[src/rtl/thermo_sel_pkg.sv]
// rtl/thermo_sel_pkg.sv - shared states, thermometer constants and decode for thermo_sel_decoder
package thermo_sel_pkg;

   typedef enum logic [1:0] {
      IDLE = 2'd0,
      RUN  = 2'd1,
      ERR  = 2'd2
   } state_e;

   localparam logic [2:0] T0 = 3'b000;
   localparam logic [2:0] T1 = 3'b001;
   localparam logic [2:0] T2 = 3'b011;
   localparam logic [2:0] T3 = 3'b111;

   // Returns {legal, level}; illegal codes report level 0.
   function automatic logic [2:0] thermo_decode(input logic [2:0] code);
      logic [2:0] r;
      case (code)
         T0:      r = 3'b100;
         T1:      r = 3'b101;
         T2:      r = 3'b110;
         T3:      r = 3'b111;
         default: r = 3'b000;
      endcase
      return r;
   endfunction

endpackage

[src/rtl/thermo2bin.sv]
// rtl/thermo2bin.sv - combinational thermometer legality check and binary decode
module thermo2bin
   import thermo_sel_pkg::*;
(
   input  logic [2:0] code,
   output logic       legal,
   output logic [1:0] lvl
);

   logic [2:0] dec;

   // Single decode shared by the FSM and the live level register.
   always_comb begin
      dec   = thermo_decode(code);
      legal = dec[2];
      lvl   = dec[1:0];
   end

endmodule

[src/rtl/thermo_sel_decoder.sv]
// rtl/thermo_sel_decoder.sv - peak-tracking thermometer press decoder; THERMO_SEL_ERRCNT_EN enables err_cnt
module thermo_sel_decoder
   import thermo_sel_pkg::*;
#(
   parameter int unsigned MAX_HOLD = 1
)(
   input  logic       clk,
   input  logic       reset,
   input  logic [2:0] S,
   output logic [1:0] level,
   output logic [1:0] sel,
   output logic       sel_valid,
   output logic       err,
   output logic [7:0] err_cnt
);

   localparam logic [3:0] MAX_HOLD_C = 4'(MAX_HOLD);

   logic       s_legal;
   logic [1:0] s_lvl;

   state_e     state_q, state_d;
   logic [1:0] peak_q, peak_d;
   logic [3:0] hold_q, hold_d;
   logic [1:0] level_q, level_d;
   logic [1:0] sel_q, sel_d;
   logic       sel_valid_q, sel_valid_d;
   logic       err_q, err_d;

   thermo2bin u_thermo2bin (
      .code  (S),
      .legal (s_legal),
      .lvl   (s_lvl)
   );

   // Next-state logic: track the peak level of a press sequence and commit it on return to 000.
   always_comb begin
      state_d     = state_q;
      peak_d      = peak_q;
      hold_d      = hold_q;
      sel_d       = sel_q;
      sel_valid_d = 1'b0;
      level_d     = s_lvl;
      case (state_q)
         IDLE: begin
            if (S == T1) begin
               state_d = RUN;
               peak_d  = 2'd1;
               hold_d  = 4'd1;
            end else if (S != T0) begin
               state_d = ERR;
            end
         end
         RUN: begin
            if (S == T0) begin
               sel_d       = peak_q;
               sel_valid_d = 1'b1;
               state_d     = IDLE;
            end else if (s_legal && ({1'b0, s_lvl} == ({1'b0, peak_q} + 3'd1))) begin
               peak_d = peak_q + 2'd1;
               hold_d = 4'd1;
            end else if (s_legal && (s_lvl == peak_q) && (hold_q < MAX_HOLD_C)) begin
               hold_d = hold_q + 4'd1;
            end else begin
               // hold exhausted, illegal code, level skip or drop to a nonzero level
               state_d = ERR;
            end
         end
         ERR: begin
            if (S == T0) state_d = IDLE;
         end
         default: state_d = IDLE;
      endcase
      err_d = (state_d == ERR);
   end

   // State and registered outputs; reset discards any partial sequence.
   always_ff @(posedge clk) begin
      if (reset) begin
         state_q     <= IDLE;
         peak_q      <= 2'd0;
         hold_q      <= 4'd0;
         level_q     <= 2'd0;
         sel_q       <= 2'd0;
         sel_valid_q <= 1'b0;
         err_q       <= 1'b0;
      end else begin
         state_q     <= state_d;
         peak_q      <= peak_d;
         hold_q      <= hold_d;
         level_q     <= level_d;
         sel_q       <= sel_d;
         sel_valid_q <= sel_valid_d;
         err_q       <= err_d;
      end
   end

`ifdef THERMO_SEL_ERRCNT_EN
   logic [7:0] err_cnt_q, err_cnt_d;

   // Count entries into ERR only, saturating at 255.
   always_comb begin
      err_cnt_d = err_cnt_q;
      if ((state_d == ERR) && (state_q != ERR) && (err_cnt_q != 8'hFF))
         err_cnt_d = err_cnt_q + 8'd1;
   end

   // Error entry counter register.
   always_ff @(posedge clk) begin
      if (reset) err_cnt_q <= 8'd0;
      else       err_cnt_q <= err_cnt_d;
   end

   assign err_cnt = err_cnt_q;
`else
   assign err_cnt = 8'd0;
`endif

   assign level     = level_q;
   assign sel       = sel_q;
   assign sel_valid = sel_valid_q;
   assign err       = err_q;

endmodule

[config.mk]
export PLATFORM = asap7
export DESIGN_NAME = thermo_sel_decoder
export DESIGN_NICKNAME = d
export VERILOG_FILES = /design/src/rtl/thermo_sel_pkg.sv /design/src/rtl/thermo2bin.sv /design/src/rtl/thermo_sel_decoder.sv
export SDC_FILE = /design/constraint.sdc
export NUM_CORES = 1
export LEC_CHECK = 0
export CORE_MARGIN = 3
export CORE_UTILIZATION = 52
export CORNER = BC
export CTS_BUF_LIST = BUFx8_ASAP7_75t_R BUFx16f_ASAP7_75t_R
export DETAILED_ROUTE_END_ITERATION = 8
export DONT_BUFFER_PORTS = 1
export PLACE_DENSITY_LB_ADDON = 0.05
export SYNTH_ARGS = -nofsm -noshare
export SYNTH_HDL_FRONTEND = slang
export SYNTH_SLANG_ARGS = --single-unit
export TNS_END_PERCENT = 100
[constraint.sdc]
# times in ps, capacitances in fF
create_clock -name clk -period 260 [get_ports clk]
set_input_delay 78 -clock clk [delete_from_list [all_inputs] [get_ports clk]]
set_output_delay 78 -clock clk [all_outputs]
set_load 2 [all_outputs]
## After elaboration in Yosys (flattened, before gate mapping)

Cells that the tools add are included.

- Register bits: 14
- Bits of input ports: 5
- Output and inout bits: 14
- Word-level logic and storage cells: 53

- $add $sub $neg: 3
- $lt $le $gt $ge: 1
- Equal/unequal tests: 12
- Muxes and demuxes: 18
- Bitwise gates (word level): 1
- Reductions and logical operators: 11

Operator list:

| cell | number |
|---|---|
| 2-bit two-way mux | 9 |
| 4-bit two-way mux | 4 |
| 3-bit case mux with 4 select lines | 1 |
| 4-bit case mux with 2 select lines | 1 |
| 4-bit AND reduction | 2 |
| 2-bit != test (second input constant) | 3 |
| 2-bit case mux with 3 select lines | 1 |
| 4-bit by 1-bit adder with 4-bit output (second input constant) | 1 |
| 2-bit equality test (second input constant) | 2 |
| 4-bit by 1-bit less-than comparator with 1-bit output (second input constant) | 1 |
| 2-bit case mux with 2 select lines | 1 |
| 2-bit by 1-bit adder with 3-bit output (second input constant) | 1 |
| 2-bit by 3-bit equality test with 1-bit output | 1 |
| 3-bit by 1-bit equality test with 1-bit output (second input constant) | 1 |
| 3-bit by 2-bit equality test with 1-bit output (second input constant) | 1 |
| 3-bit equality test (second input constant) | 1 |
| 1-bit logical AND | 3 |
| 3-bit zero test | 1 |
| 3-bit != test (second input constant) | 1 |
| 3-bit nonzero test | 1 |
| 2-bit by 1-bit adder with 2-bit output (second input constant) | 1 |
| 2-bit by 1-bit equality test with 1-bit output (second input constant) | 1 |
| 2-bit equality test | 1 |
| 2-bit zero test | 1 |
| 5 further kinds | 5 |

## Longest topological paths before layout

- Depth after elaboration: 10
- Gate-level depth with buffers: 7
- Mapped depth without buffers: 6

## By module

Synthesis repeated with hierarchy kept, for this count alone.

- Cell total of the unflattened synthesis: 82
- Area, all modules: 9.856 um^2

Modules (own cells, without submodules):

| module | times used | cells each | area an instance (um^2) | seq. area each (um^2) |
|---|---|---|---|---|
| thermo_sel_decoder | 1 | 77 | 9.258 | 3.791 |
| thermo2bin | 1 | 5 | 0.598 | 0.000 |

## Worst setup path before layout

No wires, ideal clock.

- Path type: in2reg
- Start point: input S[0]
- End point: register hold_q[1]
- Library setup time: 15.2 ps
- Data arrival time: 208.9 ps
- Required time: 244.8 ps
- Path slack: 35.8 ps
- Stages: 7
- Buffers on the path: 1
- Cell sequence: BUFx4f OR2x2 OA211x2 OA21x2 OR3x2 NAND2x2 AND3x2

- Word-level cells in the longest chain between the ends: 7
- Elaborated cells between the ends (all ways): 17

Ends and longest elaborated chain:

| element | RTL line | source |
|---|---|---|
| start: declaration | thermo_sel_decoder.sv:9 | `input logic [2:0] S,` |
| 3-bit equality test (tied with other cells) | thermo_sel_pkg.sv:18 | `case (code)` |
| 3-bit case mux with 4 select lines | thermo_sel_pkg.sv:18 |  |
| 2-bit by 3-bit equality test with 1-bit output or 2-bit equality test (tied branches) | thermo_sel_decoder.sv:59, thermo_sel_decoder.sv:62 |  |
| 1-bit logical AND, on equally long branches | thermo_sel_decoder.sv:59, thermo_sel_decoder.sv:62 |  |
| 4-bit two-way mux or 1-bit logical AND (tied branches) | thermo_sel_decoder.sv:59, thermo_sel_decoder.sv:62 |  |
| 4-bit two-way mux or 3-bit != test (tied branches) | n/a |  |
| 4-bit case mux with 2 select lines or 4-bit AND reduction (tied branches) | n/a |  |
| end signal: assignment | thermo_sel_decoder.sv:90 | `hold_q <= hold_d;` |
| end: declaration | thermo_sel_decoder.sv:24 | `logic [3:0] hold_q, hold_d;` |

Parallel ways exist; a longest one is shown, timed or not. The select of a mux whose other input is x is not followed.
A chain may end at the register's enable or synchronous reset.

## Worst setup path in the final report

- Start point: register peak_q[0]
- End point: register hold_q[2]

- Word-level cells in the longest chain between the ends: 6
- Elaborated cells between the ends (all ways): 11

Ends and longest elaborated chain:

| element | RTL line | source |
|---|---|---|
| start: declaration | thermo_sel_decoder.sv:23 | `logic [1:0] peak_q, peak_d;` |
| start signal: assignment | thermo_sel_decoder.sv:89 | `peak_q <= peak_d;` |
| 2-bit by 1-bit adder with 3-bit output | thermo_sel_decoder.sv:59 | `end else if (s_legal && ({1'b0, s_lvl} == ({1'b0, peak_q} + 3'd1))) begin` |
| 2-bit by 3-bit equality test with 1-bit output | thermo_sel_decoder.sv:59 |  |
| 1-bit logical AND | thermo_sel_decoder.sv:59 |  |
| 4-bit two-way mux | thermo_sel_decoder.sv:59 |  |
| 4-bit two-way mux | thermo_sel_decoder.sv:55 | `if (S == T0) begin` |
| 4-bit case mux with 2 select lines | thermo_sel_decoder.sv:44 | `case (state_q)` |

Parallel ways exist; a longest one is shown, timed or not. The select of a mux whose other input is x is not followed.

==> reports/results.txt <==
Fin. Hold Viols = 0
Startpoint types = flip-flop
Clock slew at reported path FFs = 10 ps
CTS tree = done
DR pass1 iterations = 2
Gpl congestion = 0.469
Switching share of total power = 22.6%
Period minus WS final = 183 ps
Max Freq = 5470 MHz
Starting DRT DRC Count = 15
Clock Sinks = 13
Power per cell area = 17200 nW/um^2
Post-place setup slack = 45.5 ps
Skew final = 1.15 ps
Period utilization = 70.4%
Number of top-level pins = 19
Min setup slack post-route = 77.0 ps
Final setup fails = 0
Warnings, synthesis = 1
Status = finished clean
Vias in the first global route = 552
Worst-Skew Late Latency = 33 ps
Share of the synthesized area in the top cell type = 39.0%
CTS H-tree lvls = 1
Fillers = 102
DP Wirelength = 157 um
Final max-slew violation count = 0
# nets final = 86
Most area-consuming cells after synthesis = DFFHQNx1 39%, OA211x2 7.2%, BUFx2 6.7%, INVx1 6.3%, NAND2x1 4.5%
GRT Total Usage = 2.13%
Critical Path Sink Type = flip-flop
ANT cells = 0
Total CTS buffers = 3
Critical-path maximum fanout = 6
IO buf count = 0
CTS resizes = 0
Starting Density = 56.3%
Power share of the clock group = 44.8%
Post-Syn Instances = 80
Layout area overhead = 8.69%
Die Span X = 10.3 um
Fin Setup TNS = 0 ps
Most frequent cells in the layout = 14 x INVx1, 13 x DFFHQNx1, 8 x TIELOx1, 6 x OA211x2, 5 x NAND2x1
Cell leakage power = 0.00603 uW
Antenna Nets Post-Route = 0
Synthesis-stage register bit count = 13
Part of the power in registers = 44.7%
Post-Route WL = 191 um
Ys flop type = DFFHQNx1
Async SR Flop Fraction = 0%
Peak VDD IR = 5.88 mV
Syn Area/Cell = 0.122 sq um
Gate power share = 10.5%
Worst hold-check path type = flip-flop to flip-flop
Overflow after GRT = 0
Worst setup path category = flip-flop to flip-flop
Relative slew slack = 88.0%
Die Y = 10.3 um
Core outline area = 17.3 sq um
Std cell rows = 15
Yosys top cell by area = DFFHQNx1
Root Buffer = BUFx8
Share of layout cells above drive strength 1 = 26.3%
RSZ-0062 raised after global routing = false
Synth cell types = 26
Largest net degree at the start of global routing = 9
Least-Margin Pin Slew = 38.5 ps
Sw Pwr = 41.1 uW
Max-cap violations = 0
Critical Path RT = 285 ps
DRC Markers = 0
# hold bufs at CTS = 0
Global-route wire length before repair = 281 um
CP arrival = 208 ps
Share of the yosys chip area belonging to registers = 39.0%
Internal power = 141 uW
Via count = 608
CTS Buffer Depth = 2
Mapped Area = 9.73 sq um
Commonest non-fill, non-tap cell in the layout = INVx1
Die area = 107 sq um
Hold Slack = 36.3 ps
Post-CTS setup buffers = 0
Avg WL per Cell = 1.74 um
DR vias/cell = 5.53
Design Power = 182 uW
## sequential cells by signal, summed over array words and instances (netlist names)
name,cells
hold_q,4
sel_valid,1
peak_q,2
state_q,2
level,2
sel,2
## logic make-up (layout without fill, tap and decap cells)
logic type      count (synthesis)  count (layout)  synth area share, %
other cells                     1               8                0.450
flops                          13              13                 39.0
buf+inv                        25              18                 15.7
xor+xnor                        1               1                 1.65
simple gates                   27              27                 27.6
compound gates                 13              13                 15.6
## worst max-delay path, stage by stage, from the launching register on
cell and delay [ps]:
DFFHQNx1 49, OR2x2 21, OA211x2 26, OA21x2 13, OR3x2 30, NAND2x2 14
AND3x2 21
## routing by layer
layer / up-vias / GRT usage, % / wire length (um) / share of wire [%]
M1: 245 / - / - / -
M2: 308 / 3.92 / 68 / 36
M3: 43 / 3.79 / 82 / 43
M4: 12 / 1.89 / 29 / 15
M5: 0 / 0.932 / 11 / 5.8
M6: 0 / 0 / 0 / 0
M7: - / 0 / 0 / 0
## metrics by stage
stage	cell area, sq um	std cells	util [%]
final	10.6	110	61.2
after global routing	10.6	110	61.2
after CTS	10.6	110	61.2
after detailed placement	9.99	106	57.8
after global placement	9.99	106	57.8
after floorplan	10.0	87	-
## path summary, 6_finish.rpt
path,from,endpoint,slack [ps],cells past startpoint
max,peak_q[0],hold_q[2],77,6
min reg2reg,hold_q[0],hold_q[0],36,1
max reg2reg,peak_q[0],hold_q[2],77,6
min,hold_q[0],hold_q[0],36,1
## Yosys cell counts (2+ instances only)
master / n
DFFHQNx1: 13
AOI21x1: 2
OR3x1: 3
AND3x2: 2
AND3x1: 2
AO21x1: 2
OA211x2: 6
AND4x1: 2
NOR2x1: 3
INVx1: 14
OR2x2: 2
NAND2x1: 5
AND2x2: 2
OA21x2: 2
BUFx2: 9
## cell type report
class                           count  area (sq um)  share of cell area, %
Multi-Input combinational cell     41          4.36                   41.2
Sequential cell                    13          3.79                   35.9
Tap cell                           30         0.875                   8.28
Inverter                           14         0.612                   5.79
Clock buffer                        3         0.525                   4.97
Tie cell                            8         0.350                   3.31
Clock inverter                      1        0.0583                  0.552
## power by group through the flow
stage / Sequential, uW / Clock [uW] / Combinational, uW
CTS: 81.3 / 81.8 / 19.0
floorplan: 82.9 / 0 / 23.7
finish: 81.3 / 81.4 / 19.1
global placement: 83.2 / 0 / 18.9
detailed placement: 83.2 / 0 / 18.8
global route: 81.4 / 83.7 / 20.2
(Power assumes the default switching activity.)
